`config.mk`:
```
export PLATFORM = ihp-sg13g2
export DESIGN_NAME = dma_multi_channel_core
export DESIGN_NICKNAME = d
export VERILOG_FILES = /design/src/rtl/dma_mc_pkg.sv /design/src/rtl/dma_mc_arbiter.sv /design/src/rtl/dma_multi_channel_core.sv
export SDC_FILE = /design/constraint.sdc
export NUM_CORES = 1
export LEC_CHECK = 0
export ABC_AREA = 1
export BUFFER_PORTS_ARGS = -buffer_cell sg13g2_buf_2
export CAP_MARGIN = 25
export CORE_MARGIN = 18
export CORE_UTILIZATION = 55
export DETAILED_ROUTE_END_ITERATION = 8
export PLACE_DENSITY = 0.84
export SYNTH_ARGS = -nofsm -noshare
export SYNTH_HDL_FRONTEND = slang
export SYNTH_SLANG_ARGS = --single-unit
```
`constraint.sdc`:
```
create_clock -name CLK -period 5.7 [get_ports CLK]
set_clock_uncertainty 0.05 [all_clocks]
set_input_delay 0.57 -clock CLK [delete_from_list [all_inputs] [get_ports CLK]]
set_output_delay 0.57 -clock CLK [all_outputs]
set_load 0.005 [all_outputs]
```
`src/rtl/dma_mc_pkg.sv`:
```
// Shared types and constants for the multi-channel DMA core.
// Optional build macro: DMA_AUTOINIT_EN widens the mode register to 4 bits (bit3 = autoinit).
package dma_mc_pkg;

  // Service FSM: idle, hold request, address/dack phase, strobe phase.
  typedef enum logic [1:0] {
    StSi = 2'd0,
    StS0 = 2'd1,
    StS1 = 2'd2,
    StS2 = 2'd3
  } dma_state_e;

  // cfg_sel codes
  localparam logic [2:0] CfgBaseAddr = 3'd0;
  localparam logic [2:0] CfgBaseCnt  = 3'd1;
  localparam logic [2:0] CfgMode     = 3'd2;
  localparam logic [2:0] CfgMask     = 3'd3;
  localparam logic [2:0] CfgCmd      = 3'd4;

  // Mode register bit positions
  localparam int unsigned ModeDir   = 0;  // 0: mem_wr, 1: mem_rd
  localparam int unsigned ModeDec   = 1;  // 0: +1, 1: -1
  localparam int unsigned ModeBlock = 2;  // 0: single, 1: block
`ifdef DMA_AUTOINIT_EN
  localparam int unsigned ModeAutoinit = 3;
  localparam int unsigned ModeW        = 4;
`else
  localparam int unsigned ModeW        = 3;
`endif

  // Command register bit positions
  localparam int unsigned CmdDisable = 0;
  localparam int unsigned CmdRotate  = 1;
  localparam int unsigned CmdW       = 2;

  // Per-channel control state that does not depend on the address/count widths.
  typedef struct packed {
    logic [ModeW-1:0] mode;
    logic             mask;
  } ch_ctrl_t;

endpackage

```
`src/rtl/dma_mc_arbiter.sv`:
```
// Priority encoder for pending DMA requests, fixed or rotating, plus the rotate pointer.
// Ports:
//   CLK, RESET  - clock, synchronous active-high reset
//   req         - pending request vector (dreq & ~mask)
//   rotate      - 1: search starts at the rotate pointer, 0: lowest index wins
//   advance     - pulse when a service of served_ch completes
//   served_ch   - channel whose service just completed
//   grant_valid - some request is pending
//   grant_ch    - winning channel index
module dma_mc_arbiter
  import dma_mc_pkg::*;
#(
  parameter int unsigned NUM_CH = 4
) (
  input  logic                      CLK,
  input  logic                      RESET,
  input  logic [NUM_CH-1:0]         req,
  input  logic                      rotate,
  input  logic                      advance,
  input  logic [$clog2(NUM_CH)-1:0] served_ch,
  output logic                      grant_valid,
  output logic [$clog2(NUM_CH)-1:0] grant_ch
);

  localparam int unsigned ChW = $clog2(NUM_CH);

  logic [ChW-1:0] ptr_q, ptr_d;
  logic [ChW-1:0] start;
  int             idx;

  // Walk the search order backwards so the last hit (first in order) wins.
  always_comb begin
    start       = rotate ? ptr_q : '0;
    grant_valid = 1'b0;
    grant_ch    = '0;
    idx         = 0;
    for (int i = int'(NUM_CH) - 1; i >= 0; i--) begin
      idx = (int'(start) + i) % int'(NUM_CH);
      if (req[ChW'(idx)]) begin
        grant_valid = 1'b1;
        grant_ch    = ChW'(idx);
      end
    end
  end

  // The pointer tracks completed services in both modes so that enabling rotation
  // later starts just after the most recently served channel.
  always_comb begin
    ptr_d = ptr_q;
    if (advance) begin
      if (32'(served_ch) == NUM_CH - 1) begin
        ptr_d = '0;
      end else begin
        ptr_d = served_ch + 1'b1;
      end
    end
  end

  always_ff @(posedge CLK) begin
    if (RESET) begin
      ptr_q <= '0;
    end else begin
      ptr_q <= ptr_d;
    end
  end

endmodule

```
`src/rtl/dma_multi_channel_core.sv`:
```
// Parametrised 8237-style multi-channel DMA controller core.
// Holds per-channel base/current address and count, mode and mask, the global command
// register, and the SI->S0->S1->S2 service FSM with HRQ/HLDA handshake.
// Optional build macro: DMA_AUTOINIT_EN (autoinit reload on terminal count).
// Ports:
//   CLK, RESET   - clock, synchronous active-high reset
//   cfg_we       - configuration write strobe
//   cfg_ch       - target channel
//   cfg_sel      - 0 base addr, 1 base count, 2 mode, 3 mask (bit0), 4 command
//   cfg_wdata    - write data
//   dreq         - per-channel level request
//   hrq / hlda   - bus hold request / acknowledge
//   dack         - one-hot channel acknowledge (S1/S2)
//   addr         - transfer address (S1/S2, else 0)
//   mem_rd/wr    - one-cycle memory strobe in S2
//   tc           - terminal count pulse
//   busy         - FSM not idle
module dma_multi_channel_core
  import dma_mc_pkg::*;
#(
  parameter int unsigned NUM_CH = 4,
  parameter int unsigned ADDR_W = 16,
  parameter int unsigned CNT_W  = 16
) (
  input  logic                                         CLK,
  input  logic                                         RESET,
  input  logic                                         cfg_we,
  input  logic [$clog2(NUM_CH)-1:0]                    cfg_ch,
  input  logic [2:0]                                   cfg_sel,
  input  logic [((ADDR_W > CNT_W) ? ADDR_W : CNT_W)-1:0] cfg_wdata,
  input  logic [NUM_CH-1:0]                            dreq,
  output logic                                         hrq,
  input  logic                                         hlda,
  output logic [NUM_CH-1:0]                            dack,
  output logic [ADDR_W-1:0]                            addr,
  output logic                                         mem_rd,
  output logic                                         mem_wr,
  output logic                                         tc,
  output logic                                         busy
);

  localparam int unsigned ChW = $clog2(NUM_CH);

  dma_state_e      state_q, state_d;
  logic [ChW-1:0]  ch_q, ch_d;
  logic [CmdW-1:0] cmd_q;

  logic [ADDR_W-1:0] base_addr_q [NUM_CH];
  logic [ADDR_W-1:0] cur_addr_q  [NUM_CH];
  logic [CNT_W-1:0]  base_cnt_q  [NUM_CH];
  logic [CNT_W-1:0]  cur_cnt_q   [NUM_CH];
  ch_ctrl_t          ctrl_q      [NUM_CH];

  logic [NUM_CH-1:0] pending;
  logic              grant_valid;
  logic [ChW-1:0]    grant_ch;
  logic              advance;

  logic              cfg_ok;
  logic              cfg_hit_active;
  logic [ADDR_W-1:0] act_addr, step_addr;
  logic [CNT_W-1:0]  act_cnt, dec_cnt;
  ch_ctrl_t          act_ctrl;
  logic              is_tc;
  logic              autoinit;

  always_comb begin
    pending = '0;
    for (int i = 0; i < int'(NUM_CH); i++) begin
      pending[i] = dreq[i] & ~ctrl_q[i].mask;
    end
  end

  dma_mc_arbiter #(
    .NUM_CH (NUM_CH)
  ) u_arbiter (
    .CLK         (CLK),
    .RESET       (RESET),
    .req         (pending),
    .rotate      (cmd_q[CmdRotate]),
    .advance     (advance),
    .served_ch   (ch_q),
    .grant_valid (grant_valid),
    .grant_ch    (grant_ch)
  );

  // Values of the channel currently latched by the FSM.
  always_comb begin
    act_addr  = cur_addr_q[ch_q];
    act_cnt   = cur_cnt_q[ch_q];
    act_ctrl  = ctrl_q[ch_q];
    step_addr = act_ctrl.mode[ModeDec] ? act_addr - 1'b1 : act_addr + 1'b1;
    dec_cnt   = act_cnt - 1'b1;
    // Count 0 at S2 means this is the last transfer (the decrement wraps to all-ones).
    is_tc     = (act_cnt == '0);
`ifdef DMA_AUTOINIT_EN
    autoinit  = act_ctrl.mode[ModeAutoinit];
`else
    autoinit  = 1'b0;
`endif
  end

  // Channel registers of the channel in its address/strobe phase are write-protected.
  assign cfg_ok         = (32'(cfg_ch) < NUM_CH);
  assign cfg_hit_active = ((state_q == StS1) || (state_q == StS2)) && (cfg_ch == ch_q);

  // FSM next state
  always_comb begin
    state_d = state_q;
    ch_d    = ch_q;
    advance = 1'b0;
    case (state_q)
      StSi: begin
        if (grant_valid && !cmd_q[CmdDisable]) begin
          ch_d    = grant_ch;
          state_d = StS0;
        end
      end
      StS0: begin
        if (!pending[ch_q]) begin
          state_d = StSi;
        end else if (hlda) begin
          state_d = StS1;
        end
      end
      StS1: begin
        // Once in S1 the transfer always finishes its strobe, even if hlda drops.
        state_d = StS2;
      end
      StS2: begin
        if (is_tc || !act_ctrl.mode[ModeBlock] || !hlda) begin
          state_d = StSi;
          advance = 1'b1;
        end else begin
          state_d = StS1;
        end
      end
      default: state_d = StSi;
    endcase
  end

  // Outputs decode purely from registered state.
  always_comb begin
    hrq    = (state_q != StSi);
    busy   = (state_q != StSi);
    dack   = '0;
    addr   = '0;
    mem_rd = 1'b0;
    mem_wr = 1'b0;
    tc     = 1'b0;
    if ((state_q == StS1) || (state_q == StS2)) begin
      dack[ch_q] = 1'b1;
      addr       = act_addr;
    end
    if (state_q == StS2) begin
      mem_rd = act_ctrl.mode[ModeDir];
      mem_wr = ~act_ctrl.mode[ModeDir];
      tc     = is_tc;
    end
  end

  always_ff @(posedge CLK) begin
    if (RESET) begin
      state_q <= StSi;
      ch_q    <= '0;
      cmd_q   <= '0;
      for (int i = 0; i < int'(NUM_CH); i++) begin
        base_addr_q[i] <= '0;
        cur_addr_q[i]  <= '0;
        base_cnt_q[i]  <= '0;
        cur_cnt_q[i]   <= '0;
        ctrl_q[i]      <= '{mode: '0, mask: 1'b1};
      end
    end else begin
      state_q <= state_d;
      ch_q    <= ch_d;

      if (cfg_we) begin
        if (cfg_sel == CfgCmd) begin
          cmd_q <= cfg_wdata[CmdW-1:0];
        end else if (cfg_ok && !cfg_hit_active) begin
          case (cfg_sel)
            CfgBaseAddr: begin
              base_addr_q[cfg_ch] <= cfg_wdata[ADDR_W-1:0];
              cur_addr_q[cfg_ch]  <= cfg_wdata[ADDR_W-1:0];
            end
            CfgBaseCnt: begin
              base_cnt_q[cfg_ch] <= cfg_wdata[CNT_W-1:0];
              cur_cnt_q[cfg_ch]  <= cfg_wdata[CNT_W-1:0];
            end
            CfgMode: ctrl_q[cfg_ch].mode <= cfg_wdata[ModeW-1:0];
            CfgMask: ctrl_q[cfg_ch].mask <= cfg_wdata[0];
            default: ;
          endcase
        end
      end

      // End of a strobe cycle: advance the active channel.
      if (state_q == StS2) begin
        if (is_tc && autoinit) begin
          cur_addr_q[ch_q] <= base_addr_q[ch_q];
          cur_cnt_q[ch_q]  <= base_cnt_q[ch_q];
        end else begin
          cur_addr_q[ch_q] <= step_addr;
          cur_cnt_q[ch_q]  <= dec_cnt;
        end
        if (is_tc && !autoinit) begin
          ctrl_q[ch_q].mask <= 1'b1;
        end
      end
    end
  end

endmodule

```
`ihp-sg13g2_excerpts/config.mk`:
```
# Some lines of ihp-sg13g2/config.mk
# A value set with ?= is a default, which the design's own settings replace.
export DONT_USE_CELLS += \
sg13g2_lgcp_1 \
sg13g2_sighold \
sg13g2_slgcp_1 \
sg13g2_dfrbp_2
export IO_PLACER_V ?= Metal2
export IO_PLACER_H ?= Metal3
export CORE_MARGIN ?= 17.5
export PLACE_DENSITY ?= 0.65
export MIN_ROUTING_LAYER    ?= Metal2
export MAX_ROUTING_LAYER    ?= Metal5
```
`ihp-sg13g2_excerpts/tech.lef`:
```
# Some lines of ihp-sg13g2/lef/sg13g2_tech.lef
LAYER Metal2
  TYPE ROUTING ;
  DIRECTION VERTICAL ;
  PITCH 0.48 ;
  WIDTH 0.20 ;
END Metal2
LAYER Metal3
  TYPE ROUTING ;
  DIRECTION HORIZONTAL ;
  PITCH 0.42 ;
  WIDTH 0.20 ;
END Metal3
LAYER Metal4
  TYPE ROUTING ;
  DIRECTION VERTICAL ;
  PITCH 0.48 ;
  WIDTH 0.20 ;
END Metal4
LAYER Metal5
  TYPE ROUTING ;
  DIRECTION HORIZONTAL ;
  PITCH 0.42 ;
  WIDTH 0.20 ;
END Metal5
# Some lines of ihp-sg13g2/lef/sg13g2_stdcell.lef
SITE CoreSite
  CLASS CORE ;
  SIZE 0.48 BY 3.78 ;
END CoreSite
```
`ihp-sg13g2_excerpts/setRC.tcl`:
```
# Some lines of ihp-sg13g2/setRC.tcl
# kohm/um and pF/um, for estimates until the routed wires are extracted.
set_layer_rc -layer Metal2 -resistance 2.53519E-03 -capacitance 1.69121E-04
set_layer_rc -layer Metal3 -resistance 1.54329E-03 -capacitance 1.82832E-04
set_layer_rc -layer Metal4 -resistance 6.31424E-04 -capacitance 1.66454E-04
set_layer_rc -layer Metal5 -resistance 6.84051E-04 -capacitance 8.57431E-05
set_wire_rc -signal -resistance 2.07259E-03 -capacitance 1.73072E-04
set_wire_rc -clock -resistance 2.48603E-03 -capacitance 1.44812E-04
```
`ihp-sg13g2_excerpts/cells.lib`:
```
/* Parts of the Liberty data used for synthesis and timing (excerpt, values as in the source).
   Cells: for some kinds of gate, the type with the most total area after synthesis (run 1). It also
   covers part of the worst setup path after synthesis (run 1). Some of that path's arcs have their
   delay table, in full. Other cells, attributes and tables are omitted. */
/* ihp-sg13g2/lib/sg13g2_stdcell_typ_1p20V_25C.lib */
library (sg13g2_stdcell_typ_1p20V_25C) {
  delay_model : table_lookup;
  capacitive_load_unit (1,pf);
  leakage_power_unit : "1pW";
  time_unit : "1ns";
  voltage_unit : "1V";
  nom_temperature : 25;
  nom_voltage : 1.2;
  operating_conditions (sg13g2_stdcell_typ_1p20V_25C) {
    process : 1;
    temperature : 25;
    voltage : 1.2;
  }
  lu_table_template (TIMING_DELAY_7x7ds1) {
    variable_1 : input_net_transition;
    variable_2 : total_output_net_capacitance;
  }
  cell (sg13g2_a21oi_1) {
    area : 9.072;
    cell_leakage_power : 114.477;
    pin (Y) {
      direction : "output";
      function : "!((A1*A2)+B1)";
      timing () {
        related_pin : "A2";
        timing_sense : negative_unate;
        timing_type : combinational;
        cell_fall (TIMING_DELAY_7x7ds1) {
          index_1 ("0.0186, 0.0966, 0.174, 0.3294, 0.6408, 1.263, 2.5074");
          index_2 ("0.001, 0.0234, 0.039, 0.0648, 0.108, 0.18, 0.3");
          values ( \
            "0.0437264, 0.138243, 0.202253, 0.307777, 0.484323, 0.777835, 1.26719", \
            "0.0725252, 0.175583, 0.240124, 0.345771, 0.522307, 0.816419, 1.30523", \
            "0.0914559, 0.207923, 0.275062, 0.381905, 0.558629, 0.85247, 1.34211", \
            "0.117786, 0.261257, 0.336195, 0.449849, 0.629933, 0.924408, 1.41415", \
            "0.153592, 0.344823, 0.436272, 0.566693, 0.762833, 1.06775, 1.55973", \
            "0.200996, 0.46861, 0.587389, 0.752247, 0.983912, 1.32493, 1.84301", \
            "0.265774, 0.637842, 0.805929, 1.027, 1.32473, 1.73945, 2.33171" \
          );
        }
      }
    }
    pin (A1) {
      direction : "input";
      capacitance : 0.00301392;
    }
    pin (A2) {
      direction : "input";
      capacitance : 0.00304949;
    }
    pin (B1) {
      direction : "input";
      capacitance : 0.00287829;
    }
  }
  cell (sg13g2_buf_16) {
    area : 45.36;
    pin (X) {
      direction : "output";
      function : "A";
      timing () {
        related_pin : "A";
        timing_sense : positive_unate;
        timing_type : combinational;
        cell_rise (TIMING_DELAY_7x7ds1) {
          index_1 ("0.0186, 0.0966, 0.174, 0.3294, 0.6408, 1.263, 2.5074");
          index_2 ("0.001, 0.3744, 0.624, 1.0368, 1.728, 2.88, 4.8");
          values ( \
            "0.0559696, 0.129942, 0.174003, 0.246122, 0.366899, 0.567565, 0.901839", \
            "0.09361, 0.168776, 0.212744, 0.284899, 0.405533, 0.606663, 0.940961", \
            "0.118026, 0.195208, 0.238981, 0.311206, 0.431669, 0.632459, 0.966917", \
            "0.153532, 0.234971, 0.278392, 0.350112, 0.470125, 0.670778, 1.00496", \
            "0.20233, 0.294003, 0.336776, 0.408536, 0.527923, 0.72739, 1.06152", \
            "0.267844, 0.375442, 0.419163, 0.490642, 0.60992, 0.808407, 1.14129", \
            "0.357741, 0.487835, 0.534002, 0.609052, 0.728364, 0.926306, 1.25873" \
          );
        }
      }
    }
    pin (A) {
      direction : "input";
      capacitance : 0.0170499;
    }
  }
  cell (sg13g2_dfrbpq_1) {
    area : 48.9888;
    cell_leakage_power : 510.516;
    pin (Q) {
      direction : "output";
      function : "IQ";
    }
    pin (CLK) {
      direction : "input";
      capacitance : 0.00276968;
    }
    pin (D) {
      direction : "input";
      capacitance : 0.00141962;
    }
    pin (RESET_B) {
      direction : "input";
      capacitance : 0.00508666;
    }
    ff (IQ,IQN) {
      clear : "RESET_B'";
      clocked_on : "CLK";
      next_state : "D";
    }
  }
  cell (sg13g2_nand2_1) {
    area : 7.2576;
    cell_leakage_power : 81.2456;
    pin (Y) {
      direction : "output";
      function : "!(A*B)";
    }
    pin (A) {
      direction : "input";
      capacitance : 0.00288593;
    }
    pin (B) {
      direction : "input";
      capacitance : 0.00297812;
    }
  }
  cell (sg13g2_nor2_1) {
    area : 7.2576;
    cell_leakage_power : 82.9235;
    pin (Y) {
      direction : "output";
      function : "!(A+B)";
    }
    pin (A) {
      direction : "input";
      capacitance : 0.00304068;
    }
    pin (B) {
      direction : "input";
      capacitance : 0.00291906;
    }
  }
  cell (sg13g2_nor2_2) {
    area : 10.8864;
    pin (Y) {
      direction : "output";
      function : "!(A+B)";
      timing () {
        related_pin : "B";
        timing_sense : negative_unate;
        timing_type : combinational;
        cell_rise (TIMING_DELAY_7x7ds1) {
          index_1 ("0.0186, 0.0966, 0.174, 0.3294, 0.6408, 1.263, 2.5074");
          index_2 ("0.001, 0.0234, 0.039, 0.0648, 0.108, 0.18, 0.3");
          values ( \
            "0.0310609, 0.0993172, 0.144975, 0.219761, 0.344584, 0.552478, 0.899323", \
            "0.0515849, 0.133242, 0.179925, 0.255235, 0.380412, 0.588677, 0.935714", \
            "0.062146, 0.161613, 0.212425, 0.289809, 0.415365, 0.623506, 0.970105", \
            "0.0767924, 0.204997, 0.266687, 0.354271, 0.486423, 0.696637, 1.04305", \
            "0.0960221, 0.26652, 0.346924, 0.456857, 0.612191, 0.839146, 1.19266", \
            "0.121341, 0.34647, 0.454533, 0.599503, 0.797765, 1.07213, 1.46405", \
            "0.153764, 0.45101, 0.594452, 0.790402, 1.05603, 1.41106, 1.90204" \
          );
        }
      }
    }
    pin (A) {
      direction : "input";
      capacitance : 0.00580332;
    }
    pin (B) {
      direction : "input";
      capacitance : 0.00560432;
    }
  }
  cell (sg13g2_o21ai_1) {
    area : 9.072;
    cell_leakage_power : 126.64;
    pin (Y) {
      direction : "output";
      function : "!((A1+A2)*B1)";
    }
    pin (A1) {
      direction : "input";
      capacitance : 0.00337155;
    }
    pin (A2) {
      direction : "input";
      capacitance : 0.0033406;
    }
    pin (B1) {
      direction : "input";
      capacitance : 0.00320963;
    }
  }
}
```
After elaboration in Yosys (flattened, before gate mapping)
Memory sizes are Yosys's and may differ from the RTL's. A register that Yosys moved wholly into a read port is not among the register bits.
Index checks and enable logic that the tools add are counted.
{"block": "word_totals", "output_inout_bits": 25, "ff_bits": 8, "in_bits": 29, "mem_count": 3, "elab_cells": 158, "ramBits": 144}
{"block": "classes", "add_sub_neg": 7, "bitwise_logic": 9, "muxes": 96, "magnitude_cmp": 6, "eq_ne": 11, "n_reduce_logical": 22}
{"name": "cur_addr_q", "depth": 4, "width": 16, "read_ports": 1, "rd_ports_with_merged_regs": 1, "wr": 4, "line": "dma_multi_channel_core.sv:49", "source": "logic [ADDR_W-1:0] cur_addr_q [NUM_CH];"}
{"name": "cur_cnt_q", "depth": 4, "width": 16, "read_ports": 1, "rd_ports_with_merged_regs": 1, "wr": 4, "line": "dma_multi_channel_core.sv:51", "source": "logic [CNT_W-1:0] cur_cnt_q [NUM_CH];"}
{"name": "ctrl_q", "depth": 4, "width": 4, "read_ports": 5, "rd_ports_with_merged_regs": 1, "wr": 4, "line": "dma_multi_channel_core.sv:52", "source": "ch_ctrl_t ctrl_q [NUM_CH];"}
{"operator": "two-way mux 16 bit", "n": 6}
{"operator": "OR reduction 16 bit", "n": 4}
{"operator": "two-way mux 1 bit", "n": 56}
{"operator": "two-way mux 2 bit", "n": 24}
{"operator": "subtractor 16 x 1 -> 16 bit (second input constant)", "n": 2}
{"operator": "adder 16 x 1 -> 16 bit (second input constant)", "n": 1}
{"operator": "zero test 16 bit", "n": 1}
{"operator": "less-than comparator 2 x 4 -> 1 bit (second input constant)", "n": 4}
{"operator": "two-way mux 4 bit", "n": 3}
{"operator": "binary-select mux 1 bit (select 2 bit)", "n": 5}
{"operator": "one-hot mux 2 bit (4 select lines)", "n": 1}
{"operator": "OR reduction 4 bit", "n": 2}
{"operator": "equality test 2 bit (second input constant)", "n": 3}
{"operator": "equality test 3 x 2 -> 1 bit (second input constant)", "n": 2}
{"operator": "AND reduction 2 bit", "n": 3}
{"operator": "inverter 1 bit", "n": 5}
{"operator": "adder 2 x 1 -> 2 bit (second input constant)", "n": 2}
{"operator": "adder 2 bit (second input constant)", "n": 2}
{"operator": "AND 1 bit", "n": 4}
{"operator": "equality test 3 x 1 -> 1 bit (second input constant)", "n": 1}
{"operator": "equality test 3 bit (second input constant)", "n": 1}
{"operator": "logical AND 1 bit", "n": 3}
{"operator": "zero test 1 bit", "n": 3}
{"operator": "zero test 3 bit", "n": 1}
{"operator": "other kinds (10)", "n": 12}

Longest topological paths before layout
Gate-level depths: netlist (run 1).
An unclocked memory read counts as a cell.
{"block": "logic_depth", "word_depth": 14, "ltp_mapped": 26, "depth_no_buf": 23}

Modules after synthesis
Synthesis (run 1) repeated with hierarchy kept, for this count alone.
{"block": "hier_totals", "hier_cells": 1288, "area_unflattened_um2": 17187.3}
{"mod": "dma_multi_channel_core", "instances": 1, "area_per_inst_um2": 16624.9, "seq_area_each_um2": 7446.3, "cells_per_inst": 1234}
{"mod": "dma_mc_arbiter", "instances": 1, "area_per_inst_um2": 562.5, "seq_area_each_um2": 98.0, "cells_per_inst": 54}

Worst setup path before layout (run 1)
No wires, ideal clock.
{"block": "synth_path", "kind": "register -> output", "from": "reg with a tool-made name", "to": "out tc", "slack_ns": 3.268, "path_stages_with_launch": 20, "arrival_time_ns": 1.812, "cell_sequence": "dfrbpq_1 buf_16 buf_16 a21oi_1 a22oi_1 nand3_1 nor2_2 nand3_1 nand2b_2 nand2b_2 nor2_2 nand2_2 nor2b_2 nand2_2 nor2_2 nand2_2 inv_2 nand3_1 buf_4 nor2_1"}
{"element": "end: declaration", "line": "dma_multi_channel_core.sv:38", "source": "output logic tc,"}

Use of the excerpt's cells after synthesis (run 1)
{"cell_type": "dfrbpq_1", "n": 154, "area_um2": 7544.3}
{"cell_type": "nand2_1", "n": 391, "area_um2": 2837.7}
{"cell_type": "a21oi_1", "n": 74, "area_um2": 671.3}
{"cell_type": "nor2_1", "n": 84, "area_um2": 609.6}
{"cell_type": "o21ai_1", "n": 65, "area_um2": 589.7}
{"cell_type": "buf_16", "n": 2, "area_um2": 90.7}
{"cell_type": "nor2_2", "n": 4, "area_um2": 43.5}
{"cell_type": "types not in the excerpt (25)", "n": 515, "area_um2": 4767.8}
{"cell_type": "total", "n": 1289, "area_um2": 17154.7}

Slew, load and delay along the worst setup path after synthesis (run 1)
No wires, ideal clock.
{"block": "synth_path_start", "kind": "register -> output", "launch_clk_at_ns": 0.0000}
{"cell_type": "dfrbpq_1", "arc": "CLK -> Q", "edges": "rise -> rise", "input_transition_ns": 0.0000, "load_cap_pF": 0.0173, "arc_delay_ns": 0.1948, "t_out_ns": 0.1948}
{"cell_type": "buf_16", "arc": "A -> X", "edges": "rise -> rise", "input_transition_ns": 0.0798, "load_cap_pF": 0.0643, "arc_delay_ns": 0.0982, "t_out_ns": 0.2931}
{"cell_type": "buf_16", "arc": "A -> X", "edges": "rise -> rise", "input_transition_ns": 0.0324, "load_cap_pF": 0.0301, "arc_delay_ns": 0.0684, "t_out_ns": 0.3615}
{"cell_type": "a21oi_1", "arc": "A2 -> Y", "edges": "rise -> fall", "input_transition_ns": 0.0221, "load_cap_pF": 0.0031, "arc_delay_ns": 0.0540, "t_out_ns": 0.4155}
{"cell_type": "a22oi_1", "arc": "A1 -> Y", "edges": "fall -> rise", "input_transition_ns": 0.0418, "load_cap_pF": 0.0061, "arc_delay_ns": 0.0925, "t_out_ns": 0.5080}
{"cell_type": "nand3_1", "arc": "B -> Y", "edges": "rise -> fall", "input_transition_ns": 0.0924, "load_cap_pF": 0.0134, "arc_delay_ns": 0.1574, "t_out_ns": 0.6654}
{"cell_type": "nor2_2", "arc": "B -> Y", "edges": "fall -> rise", "input_transition_ns": 0.1457, "load_cap_pF": 0.0110, "arc_delay_ns": 0.0998, "t_out_ns": 0.7653}
{"cell_type": "nand3_1", "arc": "A -> Y", "edges": "rise -> fall", "input_transition_ns": 0.0836, "load_cap_pF": 0.0101, "arc_delay_ns": 0.1246, "t_out_ns": 0.8898}
{"cell_type": "nand2b_2", "arc": "A_N -> Y", "edges": "fall -> fall", "input_transition_ns": 0.1141, "load_cap_pF": 0.0072, "arc_delay_ns": 0.1425, "t_out_ns": 1.0323}
{"cell_type": "nand2b_2", "arc": "A_N -> Y", "edges": "fall -> fall", "input_transition_ns": 0.0419, "load_cap_pF": 0.0105, "arc_delay_ns": 0.1173, "t_out_ns": 1.1496}
{"cell_type": "nor2_2", "arc": "B -> Y", "edges": "fall -> rise", "input_transition_ns": 0.0517, "load_cap_pF": 0.0108, "arc_delay_ns": 0.0721, "t_out_ns": 1.2217}
{"cell_type": "nand2_2", "arc": "A -> Y", "edges": "rise -> fall", "input_transition_ns": 0.0684, "load_cap_pF": 0.0106, "arc_delay_ns": 0.0649, "t_out_ns": 1.2866}
{"cell_type": "nor2b_2", "arc": "A -> Y", "edges": "fall -> rise", "input_transition_ns": 0.0518, "load_cap_pF": 0.0108, "arc_delay_ns": 0.0699, "t_out_ns": 1.3566}
{"cell_type": "nand2_2", "arc": "A -> Y", "edges": "rise -> fall", "input_transition_ns": 0.0674, "load_cap_pF": 0.0105, "arc_delay_ns": 0.0644, "t_out_ns": 1.4210}
{"cell_type": "nor2_2", "arc": "B -> Y", "edges": "fall -> rise", "input_transition_ns": 0.0515, "load_cap_pF": 0.0108, "arc_delay_ns": 0.0720, "t_out_ns": 1.4930}
{"cell_type": "nand2_2", "arc": "A -> Y", "edges": "rise -> fall", "input_transition_ns": 0.0671, "load_cap_pF": 0.0106, "arc_delay_ns": 0.0646, "t_out_ns": 1.5576}
{"cell_type": "inv_2", "arc": "A -> Y", "edges": "fall -> rise", "input_transition_ns": 0.0517, "load_cap_pF": 0.0059, "arc_delay_ns": 0.0329, "t_out_ns": 1.5906}
{"cell_type": "nand3_1", "arc": "A -> Y", "edges": "rise -> fall", "input_transition_ns": 0.0258, "load_cap_pF": 0.0036, "arc_delay_ns": 0.0619, "t_out_ns": 1.6524}
{"cell_type": "buf_4", "arc": "A -> X", "edges": "fall -> fall", "input_transition_ns": 0.0588, "load_cap_pF": 0.0211, "arc_delay_ns": 0.0957, "t_out_ns": 1.7482}
{"cell_type": "nor2_1", "arc": "B -> Y", "edges": "fall -> rise", "input_transition_ns": 0.0322, "load_cap_pF": 0.0050, "arc_delay_ns": 0.0635, "t_out_ns": 1.8117}
{"block": "synth_capture", "arrival_time_ns": 1.8117, "required_ns": 5.0800, "slack_ns": 3.2683}

==> summary.txt, run 1 <==
Global route
  • Vias in the first global route: about 9200
  • Largest net degree at the start of global routing: 17
  • First-pass GRT wire length: 60600 um
  • GRT overflow: 0
  • Antenna violations before repair: 0
  • Gr usage total: 0.115

Logic synthesis
  • Syn Area/Cell: around 13 um^2
  • Mapped Cells: between 1000 and 1500
  • Distinct cells, synth: 32
  • Register area share after synthesis: 0.440
  • #FFs+latches synth: 154
  • YS warnings: 1
  • Top_reg_cell synth: dfrbpq_1
  • Synthesized cell area: approximately 17000 um^2

Drt
  • Via/cell ratio: 6.10
  • Wire length per cell: 25.0 um
  • Final WL: 38500 um
  • Via count: 9414
  • 1st-iter DRT viols: around 570
  • Final ANT Viol Nets: 0
  • DRC: 0
  • Pre-antenna DRT Iters: 5

Final layout
  • Final net count: approximately 1600
  • Proportion of layout cells with a drive suffix above 1: 0.0797
  • Fill count: around 1600
  • P&R area growth vs syn: 17.0%
  • Finished Core Util: 0.655
  • Ant. Diodes: 0
  • Post-route cell area: about 20000 um^2

Timing
  • Max-fanout violation count: 1
  • Peak Freq: about 0.27 GHz
  • Final Max Slew Viols: 0
  • Fin. Hold Viols: 0
  • Final period util: 0.655
  • RSZ-0062 raised after global routing: false
  • Final setup viols: 0
  • Post-layout min period: roughly 3700 ps
  • Worst-margin pin slew: 536 ps
  • Final TNS setup: 0 ps
  • Relative slew slack: 0.786
  • Setup ws final: 1970 ps

Setup path
  • Critical Path Fanout Max: 8
  • Critical-path cell list: buf_1, buf_1, o21ai_1, a22oi_1, nand3_1, nor2_2, nand3_1, nand2b_2, nand2b_2, nor2_2, nand2_2, nor2b_2, nand2_2, nor2_2, nand2_2, inv_2, nand3_1, nor2_1, buf_2
  • Crit path largest cell delay: 300 ps
  • R2R depth: 20
  • R2r setup slk: between 2000 and 3000 ps
  • Reg-to-Reg End: u_arbiter.ptr_q[0]
  • Setup crit start kind: flip-flop
  • Kind of critical path: flip-flop to output pin
  • Worst Path Required: about 5100 ps
  • CP Capture Type: output pin
  • Slowest CP cell: nand3_1
  • Worst EP arrival: slightly above 3000 ps

Die
  • Top Ports: 54
  • Die Area: between 40000 and 50000 um^2
  • # Taps: 0
  • Initial Utilization: 0.560
  • Die W: between 200 and 250 um
  • Site Rows: 46
  • Die Y-Extent: 213 um
  • Core box area: slightly above 30000 um^2

Min path
  • Hold Path End: ctrl_q[1][3]
  • Hold_sp: ctrl_q[1][3]
  • Hold Crit Depth: 2
  • Worst Hold Class: flip-flop to flip-flop

Clock tree
  • Clock sink count: ~150
  • Max clock buf depth: 3
  • Hold_buf cts: 0
  • Clock Latency Late Sink: roughly 370 ps
  • Clk pin slew, worst setup/hold paths: 20 ps
  • Cts repair resizes: 0
  • CTS buffer count: 49
  • Setup Buffers After CTS: 0
  • CTS tree: built
  • H-tree depth: 5
  • Clock root buffer: buf_8

Power and ir drop
  • Total power: ~2.9 mW
  • PD cells: about 140 nW/um^2
  • Leak pwr: around 760 nW
  • VDD IR max: approximately 4.3 mV

Run
  • Max-cap check violation count: 0

Outcome
  • Failing checks: fanout limit
  • Outcome: finished with violations

Placement
  • Pre-CTS setup slack: roughly 2400 ps
  • IO buf count: 53
  • Placed Area: between 15000 and 20000 um^2
  • RePlAce Congestion: between 0.4 and 0.5
  • Dpl hpwl: slightly below 30000 um
==> per-stage QoR <==
step           std cells  hold slack (ps)
2_1_floorplan       1442              220
5_1_grt             1544              263
6_report            1544              252
3_5_place_dp        1489              245
3_3_place_gp        1489              238
4_1_cts             1544              253
==> report_power, final <==
group / switching [mW] / internal [mW] / total (mW)
clock network: 0.375 / 0.835 / 1.21
logic: 0.126 / 0.0450 / 0.171
registers: 0.00486 / 1.48 / 1.48
==> cell type report <==
type,instances,area [um^2],share of cell area
repair buffers,138,1100,0.0547
clock inverters,6,32.7,0.00163
multi-input cells,951,8260,0.412
tie cells,154,1120,0.0557
inverters,92,517,0.0258
flip-flops and latches,154,7540,0.376
clock buffers,49,1500,0.0749
==> layer usage <==
layer   vias to the layer above  track usage  wire (um)
Metal1                     4677            -          -
Metal2                     4260        0.278      18500
Metal3                      473        0.188      17200
Metal4                        4      0.00559       2790
Metal5                        -            0         21
==> layout by cell type, fill, tap and decap left out, types with 2 or more instances in the layout <==
cell / netlist / final
and2_1: 5 / 5
buf_2: 7 / 53
nand2_2: 9 / 9
dfrbpq_1: 154 / 154
inv_1: 89 / 95
xor2_1: 9 / 9
nand2_1: 391 / 391
tiehi: 1 / 154
a22oi_1: 61 / 61
nand3_1: 132 / 132
buf_1: 73 / 85
nor3_1: 8 / 8
nor2_1: 84 / 84
inv_2: 2 / 2
nand4_1: 3 / 3
nand2b_1: 12 / 12
o21ai_1: 65 / 65
a21o_1: 42 / 42
buf_16: 2 / 16
buf_8: 1 / 33
nor2_2: 4 / 4
nand2b_2: 3 / 3
nor2b_1: 23 / 23
a21oi_1: 74 / 74
xnor2_1: 21 / 21
==> critical path, delay by kind of cell, from the launching register on <==
family | cells | cell delay, ps
AO/OA/AOI/OAI | 2 | 210
buffers and inverters | 4 | 600
flip-flops | 1 | 250
AND/OR/NAND/NOR | 13 | 1670
==> cells by family after synthesis <==
family,Yosys count,share of synthesized area
compound gates,244,0.145
xor+xnor,30,0.0254
flops,154,0.440
buf+inv,183,0.0782
simple gates,676,0.310
mux,1,0.00106
other cells,1,0.000423
==> synth_stat cells, drive strengths merged, types with 3 or more instances <==
cell | count | area share
nand2 | 400 | 0.17
dfrbpq | 154 | 0.44
nand3 | 132 | 0.070
inv | 92 | 0.030
buf | 91 | 0.048
nor2 | 88 | 0.038
a21oi | 75 | 0.040
o21ai | 65 | 0.034
a22oi | 61 | 0.039
a21o | 42 | 0.031
nor2b | 24 | 0.013
xnor2 | 21 | 0.018
nand2b | 15 | 0.0089
xor2 | 9 | 0.0076
nor3 | 8 | 0.0042
and2 | 5 | 0.0026
nand4 | 3 | 0.0019
==> state kept, by name (all words and copies together) (netlist names), named ones only <==
signal           flops
ch_q                 2
cmd_q                2
ctrl_q              16
cur_addr_q          64
cur_cnt_q           64
state_q              2
u_arbiter.ptr_q      2
==> worst max path at each step <==
stage | from | endpoint | slack, ps | cells past startpoint
4_1_cts | flip-flop | tc | 2000 | 19
2_1_floorplan | flip-flop | tc | 3270 | 19
3_3_place_gp | flip-flop | tc | 2490 | 19
5_1_grt | flip-flop | tc | 1740 | 19
6_report | flip-flop | tc | 1970 | 19
3_5_place_dp | flip-flop | tc | 2430 | 19
(Power assumes the default switching activity.)
==> run 2, diff against run 1 <==
==> constraint.sdc (replaced) <==
create_clock -name CLK -period 3.7 [get_ports CLK]
set_clock_uncertainty 0.05 [all_clocks]
set_input_delay 0.37 -clock CLK [delete_from_list [all_inputs] [get_ports CLK]]
set_output_delay 0.37 -clock CLK [all_outputs]
set_load 0.005 [all_outputs]
==> run 2 against run 1 <==
Net effect: the run still ends with fanout limit unresolved; sequential cell count unchanged; non-clock buffer count did not move; power grew 54%; via count down 0.29%; worst setup slack got worse by 1700 ps; global-route usage up 0.15 points; clock power grew 55%; wire length is 2.1% higher; combinational power rose by 56%; largest cell class unchanged.
==> summary.txt, run 2 (synthesized netlist as in run 1, its figures left out) <==
Min path
  • Hold Path End: ch_q[1]
  • Hold Crit Depth: 2 (unchanged)
  • Hold_sp: RESET
  • Worst Hold Class: primary input to flip-flop

Timing
  • Peak Freq: ~0.29 GHz
  • Relative slew slack: 0.773 (-0.0127)
  • Worst-margin pin slew: 568 ps (+31.9 ps)
  • Final setup viols: 0 (unchanged)
  • RSZ-0062 raised after global routing: false
  • Final hold slack: 141 ps (-110 ps)
  • Max-fanout violation count: 1 (unchanged)
  • Fin. Hold Viols: 0 (unchanged)
  • Final period util: 0.935
  • Final Max Slew Viols: 0 (unchanged)
  • Final TNS setup: 0 ps (unchanged)
  • Post-layout min period: around 3500 ps

Outcome
  • Failing checks: fanout limit
  • Outcome: finished with violations

Die
  • Die Y-Extent: 213 um (unchanged)
  • Die Area: 45200 um^2 (unchanged)
  • Initial Utilization: 0.560 (unchanged)
  • Top Ports: 54 (unchanged)
  • # Taps: 0 (unchanged)
  • Core box area: 30600 um^2 (unchanged)
  • Die W: 213 um (unchanged)
  • Site Rows: 46 (unchanged)

Drt
  • Final ANT Viol Nets: 0 (unchanged)
  • Final WL: 39400 um (+2.1%)
  • Pre-antenna DRT Iters: 5 (unchanged)
  • DRC: 0 (unchanged)
  • 1st-iter DRT viols: 738 (+29%)
  • Via/cell ratio: 6.08 (-0.29%)
  • Wire length per cell: 25.5 um (+2.1%)
  • Via count: 9387 (-0.29%)

Power and ir drop
  • PD cells: 220 nW/um^2 (+54%)
  • VDD IR max: 3.63 mV (-16%)
  • Leak pwr: 766 nW (+0.73%)

Final layout
  • Proportion of layout cells with a drive suffix above 1: 0.0797 (unchanged)
  • Finished Core Util: 0.655 (unchanged)
  • Final Non-Filler Cells: 1544 (unchanged)
  • Most frequent cells in the layout: nand2_1 (391), dfrbpq_1 (154), tiehi (154), nand3_1 (132), inv_1 (95)
  • Final net count: 1569 (unchanged)
  • P&R area growth vs syn: 17.0% (unchanged)
  • Commonest non-fill, non-tap cell in the layout: nand2_1
  • Ant. Diodes: 0 (unchanged)
  • Fill count: 1576 (-0.13%)
  • Regs by FF count: cur_addr_q (64), cur_cnt_q (64), ctrl_q (16)

Setup path
  • CP Capture Type: output pin
  • Critical-path cell list: buf_1, a21oi_1, a22oi_1, nand3_1, nor2_2, nand3_1, nand2b_2, nand2b_2, nor2_2, nand2_2, nor2b_2, nand2_2, nor2_2, nand2_2, inv_2, nand3_1, nor2_1, buf_2
  • Worst Path Required: 3280 ps (-1800 ps)
  • R2R depth: 19 (-5.0%)
  • Reg-to-Reg End: u_arbiter.ptr_q[0]
  • Buf/Inv on CP: 3 (-1)
  • Slowest CP cell: nand3_1
  • Crit path largest cell delay: 300 ps (about the same)
  • Critical Path Fanout Max: 8 (unchanged)
  • Setup crit start kind: flip-flop
  • Worst EP arrival: 3040 ps (-70 ps)
  • R2r setup slk: 650 ps (-1910 ps)
  • Kind of critical path: flip-flop to output pin
  • Top Family by Delay on Critical Path: simple AND/OR/NAND/NOR gates

Clock tree
  • CTS tree: built
  • Cts repair resizes: 0 (unchanged)
  • Setup Buffers After CTS: 0 (unchanged)
  • Max clock buf depth: 3 (unchanged)
  • H-tree depth: 5 (unchanged)
  • Clock Latency Late Sink: 380 ps (about the same)
  • Hold_buf cts: 0 (unchanged)
  • Clock root buffer: buf_8
  • CTS buffer count: 49 (unchanged)
  • Clock sink count: 154 (unchanged)
  • Clk pin slew, worst setup/hold paths: 30 ps (about the same)

Global route
  • First-pass GRT wire length: 61300 um (+1.0%)
  • GRT overflow: 0 (unchanged)
  • Largest net degree at the start of global routing: 17 (unchanged)
  • Vias in the first global route: 8977 (-2.9%)
  • Gr usage total: 0.117 (+0.00148)
  • Antenna violations before repair: 0 (unchanged)

Placement
  • RePlAce Congestion: 0.499 (+2.4%)
  • IO buf count: 53 (unchanged)
  • Dpl hpwl: 29900 um (+1.0%)
  • Post-Place Cells: 1489 (unchanged)

Run
  • Max-cap check violation count: 0 (unchanged)
run 2: cell counts in the layout (fill, tap and decap cells not counted):
No cell type changed its count.
run 2: worst max-delay path by stage:
stage / from / to / slack (ps) / cells after the start
global placement: flip-flop / tc / 840 / 18
global route: flip-flop / tc / 20 / 18
finish: flip-flop / tc / 240 / 18
floorplan: flip-flop / tc / 1470 / 19
detailed placement: flip-flop / tc / 710 / 18
CTS: flip-flop / tc / 290 / 18
run 2: where the power goes:
group | switching [mW] | total, mW | internal (mW)
registers | 0.00741 | 2.28 | 2.27
clock network | 0.585 | 1.87 | 1.29
logic | 0.197 | 0.266 | 0.0693
run 2: area by class of cell:
cell class | count | area (um^2) | area share
clock buffer | 49 | 1500 | 0.0749
clock inverter | 6 | 32.7 | 0.00163
inverter | 92 | 517 | 0.0258
multi-input combinational | 951 | 8260 | 0.412
sequential | 154 | 7540 | 0.376
tie | 154 | 1120 | 0.0557
timing repair buffer | 138 | 1100 | 0.0547
run 2: per-stage QoR:
| step | instance area (um^2) | setup slack (ps) | total power, mW |
|---|---|---|---|
| after floorplan | 18300 | 1470 | 2.49 |
| after global placement | 18500 | 843 | 2.55 |
| after detailed placement | 18500 | 708 | 2.55 |
| after CTS | 20100 | 292 | 4.41 |
| after global routing | 20100 | 19.5 | 4.53 |
| final | 20100 | 241 | 4.42 |
run 2: routing by layer:
layer / vias to the layer above / wire (um) / GRT usage
Metal5: - / 11 / 0
Metal4: 3 / 3110 / 0.00471
Metal3: 458 / 17200 / 0.184
Metal2: 4250 / 19000 / 0.290
Metal1: 4676 / - / -
run 2: worst reg2reg max path, stage by stage, from the launching register on:
cell	delay, ps
dfrbpq_1	280
buf_1	200
a21oi_1	100
a22oi_1	160
nand3_1	230
nor2_2	130
nand3_1	200
nand2b_2	190
nand2b_2	140
nor2_2	80
nand2_2	90
nor2b_2	80
nand2_2	70
nor2_2	90
nand2_2	80
inv_2	40
nand3_1	300
a21o_1	270
o21ai_1	120
nor2b_1	40
==> run 3, diff against run 2 <==
--- a/config.mk
+++ b/config.mk
@@ -11,7 +11,7 @@
 export CORE_MARGIN = 18
 export CORE_UTILIZATION = 55
 export DETAILED_ROUTE_END_ITERATION = 8
-export PLACE_DENSITY = 0.84
+export PLACE_DENSITY = 0.75
 export SYNTH_ARGS = -nofsm -noshare
 export SYNTH_HDL_FRONTEND = slang
 export SYNTH_SLANG_ARGS = --single-unit
==> run 3 against run 2 <==
Net effect: the flow still finishes with violations (fanout limit); final area hardly changed; clock power barely moved; global-route usage down 0.13 points; via count fell by 2.6%; count of clock-buffer cells in the layout stayed put; combinational power fell by 2%; wire length down 0.80%; worst hold slack gained 64 ps; critical endpoint unchanged.
==> summary.txt, run 3 (synthesized netlist as in run 1, its figures left out) <==
Power and ir drop
  • VDD IR max: 5.38 mV (+48%)
  • PD cells: 220 nW/um^2 (-0.20%)
  • Leak pwr: 755 nW (-1.5%)

Global route
  • Antenna violations before repair: 0 (unchanged)
  • Largest net degree at the start of global routing: 17 (unchanged)
  • First-pass GRT wire length: 60400 um (-1.4%)
  • Gr usage total: 0.115 (-0.00133)
  • Vias in the first global route: 9046 (+0.77%)
  • GRT overflow: 0 (unchanged)

Die
  • Top Ports: 54 (unchanged)
  • Die Area: 45200 um^2 (unchanged)
  • Initial Utilization: 0.560 (unchanged)
  • Site Rows: 46 (unchanged)
  • Die Y-Extent: 213 um (unchanged)
  • # Taps: 0 (unchanged)
  • Die W: 213 um (unchanged)
  • Core box area: 30600 um^2 (unchanged)

Final layout
  • Final net count: 1570 (+0.064%)
  • Area of the multi-input gates: 8260 um^2 (unchanged)
  • Final Non-Filler Cells: 1545 (+0.065%)
  • Regs by FF count: cur_addr_q (64), cur_cnt_q (64), ctrl_q (16)
  • Most frequent cells in the layout: nand2_1 (391), dfrbpq_1 (154), tiehi (154), nand3_1 (132), inv_1 (95)
  • Commonest non-fill, non-tap cell in the layout: nand2_1
  • Ant. Diodes: 0 (unchanged)
  • Fill count: 1629 (+3.4%)
  • Finished Core Util: 0.656 (about the same)
  • Sequential cell area: 7540 um^2 (unchanged)
  • Proportion of layout cells with a drive suffix above 1: 0.0796 (about the same)
  • P&R area growth vs syn: 17.1% (about the same)

Drt
  • Metal3 routed WL: 18000 um (+4.4%)
  • DRC: 0 (unchanged)
  • Pre-antenna DRT Iters: 5 (unchanged)
  • Final ANT Viol Nets: 0 (unchanged)
  • Final WL: 39000 um (-0.80%)
  • Wire length per cell: 25.3 um (-0.86%)
  • WL Metal4: 2200 um (-29%)
  • Via/cell ratio: 5.92 (-2.7%)
  • Via count: 9141 (-2.6%)
  • WL Metal2: 18800 um (-1.1%)
  • 1st-iter DRT viols: 526 (-29%)

Placement
  • IO buf count: 53 (unchanged)
  • Post-Place Cells: 1490 (+0.067%)
  • Pre-CTS setup slack: 786 ps (+77.1 ps)
  • RePlAce Congestion: 0.489 (-2.1%)
  • Dpl hpwl: 30000 um (+0.58%)

Clock tree
  • Hold_buf cts: 0 (unchanged)
  • Clock sink count: 154 (unchanged)
  • Max clock buf depth: 3 (unchanged)
  • Clock root buffer: buf_8
  • H-tree depth: 5 (unchanged)
  • CTS tree: built
  • Clk pin slew, worst setup/hold paths: 30 ps (about the same)
  • CTS buffer count: 49 (unchanged)
  • Setup Buffers After CTS: 0 (unchanged)
  • Clock Latency Late Sink: 370 ps (about the same)
  • Cts repair resizes: 0 (unchanged)

Setup path
  • CP Capture Type: output pin
  • Worst EP arrival: 2890 ps (-150 ps)
  • R2R depth: 20 (+1)
  • Setup crit start kind: flip-flop
  • Worst Path Required: 3280 ps (about the same)
  • Critical Path Fanout Max: 8 (unchanged)
  • Kind of critical path: flip-flop to output pin

Timing
  • Final period util: 0.894 (-0.0414)
  • Final setup viols: 0 (unchanged)
  • Post-layout min period: 3310 ps (-153 ps)
  • Final Max Slew Viols: 0 (unchanged)
  • Max-fanout violation count: 1 (unchanged)
  • Final hold slack: 206 ps (+64.1 ps)
  • Setup ws final: 394 ps (+153 ps)
  • Fin. Hold Viols: 0 (unchanged)
  • Final TNS setup: 0 ps (unchanged)
  • Worst-margin pin slew: 670 ps (+102 ps)
  • Peak Freq: 0.302 GHz (+4.6%)
  • RSZ-0062 raised after global routing: false
  • Relative slew slack: 0.733 (-0.0408)

Outcome
  • Outcome: finished with violations
  • Failing checks: fanout limit

Min path
  • Worst Hold Class: primary input to flip-flop
  • Hold Crit Depth: 3 (+1)

Run
  • Max-cap check violation count: 0 (unchanged)
-- run 3: changes by cell type in the layout (fill, tap and decap cells not counted), sizes merged --
cell,before,now
buf,187,188
-- run 3: path summary, 6_finish.rpt --
path                   endpoint  slack, ps    startpoint
max                          tc        390     flip-flop
max reg2reg  u_arbiter.ptr_q[0]        810     flip-flop
min reg2reg        ctrl_q[1][1]        250  ctrl_q[1][1]
min                    cmd_q[1]        210  cfg_wdata[1]
-- run 3: metal layers --
metal,GRT usage,vias up,part of all wire
Metal1,-,4683,-
Metal4,0.00569,4,0.056
Metal2,0.273,4135,0.48
Metal5,0,-,0.0014
Metal3,0.192,319,0.46
-- run 3: critical path, cell delays in order, from the launching register on --
cell and delay (ps):
dfrbpq_1 270, buf_1 170, buf_1 190, buf_1 180, a21o_1 130, a21oi_1 70
a21o_1 110, nand3_1 140, nand2b_2 160, nand2b_2 130, nor2_2 90, nand2_2 80
nor2b_2 80, nand2_2 70, nor2_2 80, nand2_2 70, inv_2 40, nand3_1 240
nor2_1 110, buf_2 110
-- run 3: area by class of cell --
class,instances,share of cell area
clock buffers,49,0.0749
clock inverters,6,0.00163
inverters,92,0.0257
multi-input cells,951,0.411
flip-flops and latches,154,0.376
tie cells,154,0.0556
repair buffers,139,0.0550
-- run 3: where the power goes --
group,internal (mW),total [mW],switching [mW]
sequential,2.27,2.28,0.00810
combinational,0.0697,0.261,0.191
clock,1.29,1.87,0.583
-- run 3: metrics by stage --
stage               instance area (um^2)  power, mW
floorplan                          18300       2.49
global placement                   18500       2.55
detailed placement                 18500       2.55
CTS                                20100       4.41
global route                       20100       4.53
finish                             20100       4.41
